`config.mk`:
```
export PLATFORM = ihp-sg13g2
export DESIGN_NAME = load_sequencer
export DESIGN_NICKNAME = d
export VERILOG_FILES = /design/src/rtl/load_seq_pkg.sv /design/src/rtl/bram_write_stream.sv /design/src/rtl/load_sequencer.sv
export SDC_FILE = /design/constraint.sdc
export NUM_CORES = 1
export LEC_CHECK = 0
export BUFFER_PORTS_ARGS = -buffer_cell sg13g2_buf_2
export CORE_MARGIN = 24
export CORE_UTILIZATION = 55
export DETAILED_ROUTE_END_ITERATION = 7
export HOLD_SLACK_MARGIN = 0.08
export PLACE_DENSITY = 0.79
export SYNTH_ARGS = -nofsm -noshare
export SYNTH_HDL_FRONTEND = slang
export SYNTH_HIERARCHICAL = 1
export SYNTH_SLANG_ARGS = --single-unit
```
`constraint.sdc`:
```
create_clock -name clk -period 1.5 [get_ports clk]
set_input_delay 0.3 -clock clk [delete_from_list [all_inputs] [get_ports clk]]
set_output_delay 0.3 -clock clk [all_outputs]
set_load 0.02 [all_outputs]
```
`src/rtl/load_seq_pkg.sv`:
```
// Shared load policy for the scheduler load path: FSM states, batches per layer and load sizes.
// Pure declarations; no logic or latency of its own.
package load_seq_pkg;

  typedef enum logic [2:0] {
    ST_REQ,
    ST_STREAM,
    ST_WAIT_START,
    ST_WAIT_BATCH,
    ST_WAIT_LAYER
  } state_t;

  // Highest batch index per layer (L0:8, L1:4, L2:1, L3:1 batches)
  localparam logic [2:0]  MAX_BATCH    [4] = '{3'd7, 3'd3, 3'd0, 3'd0};
  localparam logic [15:0] IFMAP_WORDS  [4] = '{16'd512, 16'd256, 16'd128, 16'd64};
  localparam logic [15:0] WEIGHT_WORDS [4] = '{16'd256, 16'd256, 16'd512, 16'd512};

  function automatic logic [15:0] load_len(input logic is_weight, input logic [1:0] layer);
    return is_weight ? WEIGHT_WORDS[layer] : IFMAP_WORDS[layer];
  endfunction

endpackage

```
`src/rtl/bram_write_stream.sv`:
```
// Turns accepted stream beats into sequential BRAM writes starting at address 0.
// Latency: 1 cycle beat-to-write; last flags the final write. s_ready high only while a load is armed.
module bram_write_stream #(
  parameter int DATA_W = 16,
  parameter int ADDR_W = 10
) (
  input  logic              clk,
  input  logic              rst_n,
  input  logic              start,
  input  logic [ADDR_W:0]   len,
  input  logic              s_valid,
  output logic              s_ready,
  input  logic [DATA_W-1:0] s_data,
  output logic              bram_we,
  output logic [ADDR_W-1:0] bram_addr,
  output logic [DATA_W-1:0] bram_wdata,
  output logic              last
);

  localparam logic [ADDR_W:0] ONE = 1;

  logic            active;
  logic [ADDR_W:0] cnt;
  logic [ADDR_W:0] last_idx;

  assign s_ready = active;

  always_ff @(posedge clk or negedge rst_n) begin
    if (!rst_n) begin
      active     <= 1'b0;
      cnt        <= '0;
      last_idx   <= '0;
      bram_we    <= 1'b0;
      bram_addr  <= '0;
      bram_wdata <= '0;
      last       <= 1'b0;
    end else begin
      bram_we <= 1'b0;
      last    <= 1'b0;
      if (start) begin
        active   <= 1'b1;
        cnt      <= '0;
        last_idx <= len - ONE;
      end else if (active && s_valid) begin
        bram_we    <= 1'b1;
        bram_addr  <= cnt[ADDR_W-1:0];
        bram_wdata <= s_data;
        cnt        <= cnt + ONE;
        if (cnt == last_idx) begin
          active <= 1'b0;
          last   <= 1'b1;
        end
      end
    end
  end

endmodule

```
`src/rtl/load_sequencer.sv`:
```
// Walks layer/batch order issuing ifmap/weight DMA loads into BRAM and raising the write-done levels.
// Latency: done 1 cycle after last write; req held until req_ready. LOAD_SEQ_PREFETCH_EN enables ping-pong weight prefetch.
module load_sequencer #(
  parameter int DATA_W = 16,
  parameter int ADDR_W = 10
) (
  input  logic              clk,
  input  logic              rst_n,
  input  logic              sched_start,
  input  logic              batch_complete_signal,
  input  logic              all_batches_complete,
  output logic              req_valid,
  input  logic              req_ready,
  output logic              req_is_weight,
  output logic [1:0]        req_layer,
  output logic [2:0]        req_batch,
  output logic [ADDR_W:0]   req_len,
  input  logic              s_valid,
  output logic              s_ready,
  input  logic [DATA_W-1:0] s_data,
  output logic              bram_we,
  output logic              bram_sel_weight,
  output logic [ADDR_W-1:0] bram_addr,
  output logic [DATA_W-1:0] bram_wdata,
  output logic              weight_bank,
  output logic              ifmap_write_done,
  output logic              weight_write_done,
  output logic              loader_busy,
  output logic              err_start_early
);
  import load_seq_pkg::*;

  localparam int LEN_W = ADDR_W + 1;

  state_t      state;
  logic [1:0]  ld_layer;
  logic [2:0]  ld_batch;
  logic        ld_is_weight;
  logic        ld_bank;
  logic        wr_last;
  logic [ADDR_W:0] cur_len;
  logic        accept;

  assign cur_len = LEN_W'(load_len(ld_is_weight, ld_layer));
  assign accept  = (state == ST_REQ) && req_valid && req_ready;

  // Request fields come straight from the load registers, which are frozen while req_valid is high
  assign req_is_weight   = req_valid & ld_is_weight;
  assign req_layer       = req_valid ? ld_layer : 2'd0;
  assign req_batch       = (req_valid && ld_is_weight) ? ld_batch : 3'd0;
  assign req_len         = req_valid ? cur_len : '0;
  assign loader_busy     = (state == ST_REQ && req_valid) || (state == ST_STREAM);
  assign bram_sel_weight = bram_we & ld_is_weight;

  bram_write_stream #(.DATA_W(DATA_W), .ADDR_W(ADDR_W)) u_stream (
    .clk        (clk),
    .rst_n      (rst_n),
    .start      (accept),
    .len        (cur_len),
    .s_valid    (s_valid),
    .s_ready    (s_ready),
    .s_data     (s_data),
    .bram_we    (bram_we),
    .bram_addr  (bram_addr),
    .bram_wdata (bram_wdata),
    .last       (wr_last)
  );

  always_ff @(posedge clk or negedge rst_n) begin
    if (!rst_n) begin
      state             <= ST_REQ;
      ld_layer          <= 2'd0;
      ld_batch          <= 3'd0;
      ld_is_weight      <= 1'b0;
      ld_bank           <= 1'b0;
      req_valid         <= 1'b0;
      weight_bank       <= 1'b0;
      ifmap_write_done  <= 1'b0;
      weight_write_done <= 1'b0;
      err_start_early   <= 1'b0;
    end else begin
      if (sched_start && state != ST_WAIT_START)
        err_start_early <= 1'b1;
      case (state)
        ST_REQ: begin
          // Only reached with req_valid low straight out of reset
          if (!req_valid) begin
            req_valid <= 1'b1;
            if (ld_is_weight) weight_write_done <= 1'b0;
            else              ifmap_write_done  <= 1'b0;
          end else if (req_ready) begin
            req_valid <= 1'b0;
            state     <= ST_STREAM;
          end
        end
        ST_STREAM: begin
          if (wr_last) begin
            if (ld_is_weight) begin
              weight_write_done <= 1'b1;
              weight_bank       <= ld_bank;
              state             <= ST_WAIT_START;
            end else begin
              ifmap_write_done  <= 1'b1;
              weight_write_done <= 1'b0;
              ld_is_weight      <= 1'b1;
              ld_batch          <= 3'd0;
              req_valid         <= 1'b1;
              state             <= ST_REQ;
            end
          end
        end
        ST_WAIT_START: begin
          if (sched_start) begin
            if (ld_batch < MAX_BATCH[ld_layer]) begin
              ld_batch <= ld_batch + 3'd1;
`ifdef LOAD_SEQ_PREFETCH_EN
              ld_bank           <= ~ld_bank;
              weight_write_done <= 1'b0;
              req_valid         <= 1'b1;
              state             <= ST_REQ;
`else
              state <= ST_WAIT_BATCH;
`endif
            end else begin
              state <= ST_WAIT_LAYER;
            end
          end
        end
        ST_WAIT_BATCH: begin
          if (batch_complete_signal) begin
            ld_bank           <= 1'b0;
            weight_write_done <= 1'b0;
            req_valid         <= 1'b1;
            state             <= ST_REQ;
          end
        end
        ST_WAIT_LAYER: begin
          if (all_batches_complete) begin
            ld_layer          <= ld_layer + 2'd1;
            ld_batch          <= 3'd0;
            ld_bank           <= 1'b0;
            ld_is_weight      <= 1'b0;
            weight_bank       <= 1'b0;
            ifmap_write_done  <= 1'b0;
            weight_write_done <= 1'b0;
            req_valid         <= 1'b1;
            state             <= ST_REQ;
          end
        end
        default: state <= ST_REQ;
      endcase
    end
  end

endmodule

```
After elaboration in Yosys (flattened, before gate mapping)

Index checks and enable logic that the tools add are counted.

Logic and storage cells: 130
Register bits after elaboration: 66
Output and inout port bits: 52

Bitwise logic cells: 4
$lt $le $gt $ge: 2
Reduce and logical (&&, ||, !) cells: 25
Add/subtract/negate cells: 4
Equal/unequal tests: 18
Mux-type cells: 60

Operators with widths:

| kind                                                                   | count |
|---|---|
| 11-bit 2-to-1 mux                                                      | 8 |
| 16-bit binary-select mux with 2-bit select                             | 2 |
| 3-bit 2-to-1 mux                                                       | 14 |
| 1-bit 2-to-1 mux                                                       | 25 |
| 6-bit AND reduction                                                    | 4 |
| 2-bit inequality test (second input constant)                          | 11 |
| 3-bit one-hot mux with 5 select lines                                  | 1 |
| 11-bit by 1-bit adder with 11-bit output (second input constant)       | 1 |
| 11-bit equality test                                                   | 1 |
| 11-bit by 1-bit subtractor with 11-bit output (second input constant)  | 1 |
| 3-bit one-hot mux with 3 select lines                                  | 1 |
| 1-bit one-hot mux with 4 select lines                                  | 2 |
| 2-bit nonzero test                                                     | 4 |
| 3-bit binary-select mux with 2-bit select                              | 1 |
| 3-bit by 2-bit equality test with 1-bit output (second input constant) | 2 |
| 1-bit one-hot mux with 2 select lines                                  | 3 |
| 2-bit AND reduction                                                    | 3 |
| 3-bit AND reduction                                                    | 2 |
| 3-bit nonzero test                                                     | 2 |
| 1-bit logical AND                                                      | 5 |
| 5-bit AND reduction                                                    | 1 |
| 2-bit 2-to-1 mux                                                       | 2 |
| 4-bit AND reduction                                                    | 1 |
| 4-bit nonzero test                                                     | 1 |
| other kinds (14)                                                       | 15 |

Longest topological paths before layout

Gate-level depths: netlist of the first run.

Word-level depth: 8
Mapped depth: 8

Hierarchy

Netlist of the first run, hierarchy kept.

Modules (own cells, without submodules):

| module            | cells an instance | sequential area each (um^2) | area an instance (um^2) | times used |
|---|---|---|---|---|
| bram_write_stream | 186               | 2,498.4                     | 4,133.2                 | 1 |
| load_sequencer    | 132               | 636.9                       | 1,750.7                 | 1 |

Worst setup path before layout of the first run

OpenSTA, ideal clock, no wires.

Kind: register to register
Start point: register req_valid
End point: register u_stream.bram_addr[0]
Slack: 0.255 ns
Data required time: 1.381 ns
Stages on the path, launching flop included: 8
Setup time: 0.119 ns
Path buffers: 3
Arrival: 1.126 ns
Clock period less this slack: 1.245 ns
Path through: dfrbpq_1 -> nor2b_1 -> and3_1 -> buf_2 -> nor2_1 -> buf_2 -> buf_2 -> mux2_1

Longest elaborated chain between the ends: 4

RTL lines:

| element                        | line                    | text |
|---|---|---|
| start: declaration             | load_sequencer.sv:12    | `output logic req_valid,` |
| start signal: assignment       | load_sequencer.sv:76    | `req_valid <= 1'b0;` |
| start signal: assignment       | load_sequencer.sv:88    | `req_valid <= 1'b1;` |
| start signal: assignment       | load_sequencer.sv:92    | `req_valid <= 1'b0;` |
| 1-bit logical AND (2 in a row) | load_sequencer.sv:45    | `assign accept = (state == ST_REQ) && req_valid && req_ready;` |
| via accept                     | load_sequencer.sv:42    | `logic accept;` |
| 1-bit NOT (no line)            | --                      |  |
| 2-bit AND reduction (no line)  | --                      |  |
| end signal: assignment         | bram_write_stream.sv:46 | `bram_addr <= cnt[ADDR_W-1:0];` |
| end: declaration               | bram_write_stream.sv:15 | `output logic [ADDR_W-1:0] bram_addr,` |

The timed path passes the listed nets, and every way through them passes these cells.
A chain may end at the register's enable or synchronous reset.

Worst setup path in the final report of the first run

Start point: register ld_is_weight
End point: output port req_batch[0]

Longest elaborated chain between the ends: 2

RTL lines:

| element                  | line                  | text |
|---|---|---|
| start: declaration       | load_sequencer.sv:38  | `logic ld_is_weight;` |
| start signal: assignment | load_sequencer.sv:74  | `ld_is_weight <= 1'b0;` |
| start signal: assignment | load_sequencer.sv:105 | `ld_is_weight <= 1'b1;` |
| start signal: assignment | load_sequencer.sv:142 | `ld_is_weight <= 1'b0;` |
| 1-bit logical AND        | load_sequencer.sv:50  | `assign req_batch = (req_valid && ld_is_weight) ? ld_batch : 3'd0;` |
| 3-bit 2-to-1 mux         | load_sequencer.sv:50  |  |
| end: declaration         | load_sequencer.sv:16  | `output logic [2:0] req_batch,` |

No other way between the ends.

==> results of run 1 <==
==> cells in the final DEF, fill, tap and decap left out <==
cell / netlist / layout
xnor2_1: 10 / 10
buf_1: 12 / 20
nand4_1: 10 / 10
inv_4: 1 / 1
nor4_1: 2 / 2
nor4_2: 1 / 1
a221oi_1: 3 / 3
or2_1: 1 / 1
nand3_1: 11 / 11
and3_1: 1 / 1
nand2b_1: 4 / 4
nor2b_2: 1 / 1
a21o_1: 4 / 4
buf_4: 2 / 1
nor3_1: 10 / 10
a21oi_1: 17 / 17
nor2b_1: 5 / 5
and2_1: 10 / 10
and4_1: 3 / 3
inv_2: 1 / 1
nand2_1: 15 / 15
nand3b_1: 4 / 4
or4_1: 1 / 1
buf_8: 2 / 17
nor2_2: 1 / 1
inv_1: 12 / 12
tielo: 1 / 30
o21ai_1: 12 / 12
buf_2: 5 / 71
a22oi_1: 5 / 5
mux2_1: 29 / 29
nor2_1: 35 / 35
dfrbpq_1: 64 / 64
xor2_1: 23 / 23
==> layout make-up <==
type | instances | area (um2) | area share (%)
sequential | 64 | 3140 | 44.2
multi-input combinational | 218 | 2450 | 34.5
timing repair buffer | 92 | 813 | 11.5
clock buffer | 17 | 392 | 5.53
tie | 30 | 218 | 3.07
inverter | 14 | 83.5 | 1.18
==> layer usage <==
metal	share of wire, %	wire, um
Metal2	49	5230
Metal4	2.8	298
Metal3	49	5230
Metal5	0.019	2
==> cells by family after synthesis <==
kind of cell | after synthesis | synth area share (%)
AO/OA/AOI/OAI | 41 | 7.00
AND/OR/NAND/NOR | 115 | 17.5
buffers and inverters | 35 | 4.96
XOR/XNOR | 33 | 8.14
other | 1 | 0.123
multiplexers | 29 | 8.94
flip-flops | 64 | 53.3
==> final timing paths <==
check	from	endpoint	slack (ns)	cells after the start
worst max-delay path	ld_is_weight$_DFFE_PN0P_	req_batch[0]	0.09	4
worst min-delay path	s_data[13]	u_stream/bram_wdata[13]$_DFFE_PN0P_	0.16	2
worst max register to register	state[2]$_DFFE_PN0P_	u_stream/last_idx[3]$_DFFE_PN0P_	0.16	6
worst min register to register	err_start_early$_DFFE_PN0P_	err_start_early$_DFFE_PN0P_	0.28	1
max in group asynchronous	rst_n	u_stream/bram_addr[7]$_DFFE_PN0P_	0.84	3
min in group asynchronous	rst_n	u_stream/last_idx[8]$_DFFE_PN0P_	0.20	1
==> flip-flops by register name, summed over array words and instances, names as in the netlist, 2 cells and up <==
name,count
u_stream/last_idx,11
ld_layer,2
u_stream/cnt,11
state,3
u_stream/bram_wdata,16
u_stream/bram_addr,10
ld_batch,3
==> through the flow <==
stage | instance area, um2 | instances
floorplan | 6090 | 347
global placement | 6700 | 418
detailed placement | 6700 | 418
CTS | 7090 | 435
global route | 7090 | 435
finish | 7090 | 435
==> power breakdown <==
| group | internal, mW | total [mW] | switching (mW) |
|---|---|---|---|
| Combinational | 0.630 | 1.35 | 0.718 |
| Sequential | 2.96 | 3.20 | 0.242 |
| Clock | 0.802 | 1.25 | 0.452 |
| Total | 4.39 | 5.80 | 1.41 |
==> worst max-delay path, stage by stage (launching register included) <==
cell and delay, ns:
dfrbpq_1 0.27, buf_1 0.17, inv_2 0.10, nor3_1 0.12
buf_2 0.13
==> repair_timing <==
| action | CTS | global route |
|---|---|---|
| gates resized for setup | 0 | 1 |
| hold buffers | 0 | 0 |
| setup buffers | 0 | 0 |
| setup endpoints to repair | 0 | 7 |
==> summary.txt, run 1 <==
Status
  • Outcome: finished, violations left
  • Failing checks: max-fanout violations

Job
  • Max Cap Viol: 0

Global route
  • Metal4 usage: 0.0386%
  • Gr usage total: 6.57%
  • Top Usage Layer GRT: Metal2
  • Largest net degree at the start of global routing: 17
  • First-pass GRT wire length: 17200 um
  • Total gr overflow: 0
  • Number of global-route vias before repair: 2633
  • Metal2 GRT Util: 15.4%
  • Initial antenna violation count: 0
  • Metal3 usage in global routing: 11.3%

Final layout
  • Ant. Diodes: 0
  • Synthesis-to-finish area growth: 20.5%
  • Nets@finish: 460
  • Fill cells: 476
  • Share of cells above drive strength 1: 21.6%
  • Finished Core Util: 69.9%

Power and ir drop
  • Tot Pwr: 5.80 mW
  • Worst IR Drop VDD: 7.99 mV
  • Pwr dens: 818 nW/um2
  • Pleak: 235 nW

Logic synthesis
  • Synth top area share: 53.3%
  • Most frequent cells after synthesis: dfrbpq_1 (64), nor2_1 (35), mux2_1 (29), xor2_1 (23), a21oi_1 (17)
  • Dominant cells by area after synthesis: dfrbpq_1 (53%), mux2_1 (8.9%), xor2_1 (5.7%), nor2_1 (4.3%), a21oi_1 (2.6%)
  • Post-Syn Area: 5880 um2
  • Number of distinct library cells after synthesis: 34
  • Yosys warnings: 4
  • Sequential area share after synthesis: 53.3%
  • Avg Inst Size Synth: 18.5 um2
  • Count leader, synth: dfrbpq_1
  • Top FF cell, synth: dfrbpq_1
  • Largest area contributor in the netlist: dfrbpq_1
  • Mapped Cells: 318
  • FF+latch count, synth: 64

STA
  • Final hold violations: 0
  • Worst slew pin tran: 0.285 ns
  • Relative slew slack: 88.6%
  • Slew Viols, Final: 0
  • Final worst slack: 0.0868 ns
  • # setup viols final: 0
  • Skew final: 0.00418 ns
  • RSZ-0062 raised after global routing: true
  • Max Clk Rate: 708 MHz
  • Final setup TNS: 0 ns
  • WHS: 0.156 ns
  • Final min period: 1.41 ns
  • Fin crit share: 94.2%
  • Max-fanout violation count: 1

Placement
  • Post-DP HPWL: 8500 um
  • Port bufs: 66
  • Placer Congestion: 0.539
  • Dpl ws: 0.173 ns

Detailed routing
  • Vias: 2591
  • WL/cell: 24.7 um
  • Starting DRT DRC Count: 222
  • Routed WL: 10800 um
  • Vias per inst: 5.96
  • Post-route ant nets: 0
  • Drt pass-1 iters: 6
  • Post-route DRC: 0

Clock tree
  • Clock-pin slew on the worst setup and hold paths: 0.03 ns
  • Clk Tree Root Cell: buf_4
  • TritonCTS clock tree: built
  • Number of CTS-inserted buffers: 17
  • CTS Sinks: 64
  • Clock Latency Late Sink: 0.33 ns
  • Max clock buf depth: 2
  • H-tree depth: 4

Worst setup path
  • Crit end category: output port
  • Critical path data arrival time: 1.11 ns
  • Critical path type: register to output port
  • Critical Path RT: 1.20 ns
  • CP Max Fanout: 8
  • Startpoint type of the worst setup path: register

Floorplan
  • Well tap count: 0
  • Core Area: 10100 um2
  • Initial Utilization: 58.0%
  • I/O Pins: 75
  • Die ar.: 22900 um2
  • Die width: 151 um
  • Die Ht: 151 um
  • Row count: 26

Worst hold path
  • Worst hold path class: primary input to register
Note: power is estimated with default switching activity, not from simulation.
==> inputs of run 2 (changes only) <==
Settings changed: CORE_MARGIN 24 to 20.
==> run 2 against run 1 <==
The flow still finishes with violations (max-fanout violations). Combinational power about the same. Worst setup slack improved by 0.030 ns. Count of clock-buffer cells in the layout unchanged. Global-route usage increased by 0.68 points.
==> summary.txt, run 2 (synthesis results as in run 1) <==
Clock tree
  • CTS Sinks: 64
  • Max clock buf depth: 2
  • Number of CTS-inserted buffers: 17
  • Clock-pin slew on the worst setup and hold paths: 0.03 ns
  • Clock Latency Late Sink: 0.33 ns
  • TritonCTS clock tree: built
  • Clk Tree Root Cell: buf_4
  • H-tree depth: 4

Placement
  • Post-DP HPWL: 8420 um
  • Dpl cells: 417
  • Port bufs: 66
  • Placer Congestion: 0.503

Global route
  • Largest net degree at the start of global routing: 17
  • Initial antenna violation count: 0
  • First-pass GRT wire length: 16300 um
  • Number of global-route vias before repair: 2576
  • Gr usage total: 7.25%
  • Total gr overflow: 0

Worst setup path
  • Worst r2r dst: u_stream/bram_wdata[2]$_DFFE_PN0P_
  • CP Max Fanout: 7
  • Slowest cell on the critical path: dfrbpq_1
  • Crit path top cell by count: and2_1
  • CP Buf/Inv Count: 1
  • Critical path's largest stage delay: 0.24 ns
  • Crit end category: output port
  • Critical path type: register to output port
  • R2R Path Start: state[1]$_DFFE_PN0P_
  • Worst path top cell family by delay: simple AND/OR/NAND/NOR gates
  • R2R cell count: 5
  • Levels on crit path: 4
  • Startpoint type of the worst setup path: register
  • Critical path data arrival time: 1.08 ns
  • Critical Path RT: 1.20 ns
  • Crit-path cells: nor2_1 > and2_1 > and2_1 > buf_2
  • R2r setup slk: 0.17 ns

Floorplan
  • I/O Pins: 75
  • Die ar.: 20600 um2
  • Row count: 26
  • Die Ht: 143 um
  • Well tap count: 0
  • Die width: 143 um
  • Initial Utilization: 58.0%
  • Core Area: 10100 um2

Detailed routing
  • Routed WL: 10600 um
  • Vias: 2466
  • WL/cell: 24.4 um
  • Starting DRT DRC Count: 162
  • Drt pass-1 iters: 4
  • Post-route ant nets: 0
  • Vias per inst: 5.68
  • Post-route DRC: 0

Worst hold path
  • Worst hold path class: primary input to register
  • Hold Crit Start: s_data[5]
  • Hold path depth: 2
  • Hold Path End: u_stream/bram_wdata[5]$_DFFE_PN0P_

Power and ir drop
  • Clock share of power: 21.5%
  • Worst IR Drop VDD: 9.50 mV
  • Comb power frac: 22.9%
  • Pleak: 235 nW
  • Sw Share: 24.3%
  • Switch Pwr: 1.41 mW
  • Pwr dens: 818 nW/um2
  • Sequential Power Share: 55.6%
  • P_int: 4.38 mW

STA
  • Fin crit share: 92.2%
  • Final hold violations: 0
  • RSZ-0062 raised after global routing: false
  • Slew Viols, Final: 0
  • Skew final: 0.00520 ns
  • # setup viols final: 0
  • Max-fanout violation count: 1
  • Max Clk Rate: 723 MHz
  • Worst slew pin tran: 0.280 ns
  • Final min period: 1.38 ns
  • Relative slew slack: 88.8%
  • Final setup TNS: 0 ns

Final layout
  • Top Registers: u_stream/bram_wdata (16), u_stream/cnt (11), u_stream/last_idx (11)
  • Max reg flops: 16
  • Synthesis-to-finish area growth: 20.1%
  • Share of cells above drive strength 1: 21.4%
  • Ant. Diodes: 0
  • Most frequent cells in the layout: buf_2 (71), dfrbpq_1 (64), nor2_1 (35), tielo (30), mux2_1 (29)
  • Biggest register: u_stream/bram_wdata
  • Fin cells: 434
  • Most common cell after layout, fill and taps aside: buf_2
  • Nets@finish: 459

Status
  • Outcome: finished, violations left
  • Failing checks: max-fanout violations

Job
  • Max Cap Viol: 0
run 2: cell count changes in the layout (fill, tap and decap cells not counted), sizes merged:
cell  change
buf       -1
run 2: timing repair:
action | 4_1_cts | 5_1_grt
gates resized for setup | 0 | 3
setup buffers | 0 | 0
endpoints found under the setup margin | 0 | 5
hold buffers | 0 | 0
run 2: worst max-delay path by stage:
stage,from,endpoint,slack (ns)
3_5_place_dp,req_ready,u_stream/bram_wdata[15]$_DFFE_PN0P_,0.17
6_report,ld_is_weight$_DFFE_PN0P_,req_len[7],0.12
2_1_floorplan,req_valid$_DFFE_PN0P_,u_stream/bram_addr[0]$_DFFE_PN0P_,0.26
5_1_grt,ld_is_weight$_DFFE_PN0P_,req_len[9],0.02
3_3_place_gp,req_ready,u_stream/bram_wdata[0]$_DFFE_PN0P_,0.24
4_1_cts,req_valid$_DFFE_PN0P_,req_batch[0],0.02
run 2: per-layer routing:
metal | vias up | share of wire (%) | wire length, um | global-route usage, %
Metal4 | 0 | 1.6 | 170 | 0
Metal5 | - | 0 | 0 | 0
Metal3 | 35 | 47 | 4960 | 12.0
Metal1 | 1341 | - | - | -
Metal2 | 1090 | 52 | 5480 | 17.7
run 2: power by group through the flow:
stage          sequential (mW)  combinational [mW]  clock (mW)
2_1_floorplan             3.29               0.816           0
3_3_place_gp              3.22                1.27           0
3_5_place_dp              3.24                1.31           0
4_1_cts                   3.22                1.32        1.26
5_1_grt                   3.25                1.45        1.33
6_report                  3.22                1.33        1.24
run 2: area by class of cell:
type,count,area (um2)
clock buffers,17,392
fillers,483,3080
inverters,14,83.5
multi-input cells,218,2450
flip-flops and latches,64,3140
tie cells,30,218
repair buffers,91,789
run 2: per-stage QoR:
step	setup slack, ns	util [%]	cell area (um2)	power (mW)	hold WS (ns)
2_1_floorplan	0.255	-	6090	4.11	0.282
3_3_place_gp	0.240	65.8	6670	4.49	0.273
3_5_place_dp	0.168	65.8	6670	4.55	0.276
4_1_cts	0.0219	69.6	7060	5.81	0.148
5_1_grt	0.0221	69.7	7070	6.03	0.130
6_report	0.117	69.7	7070	5.78	0.160
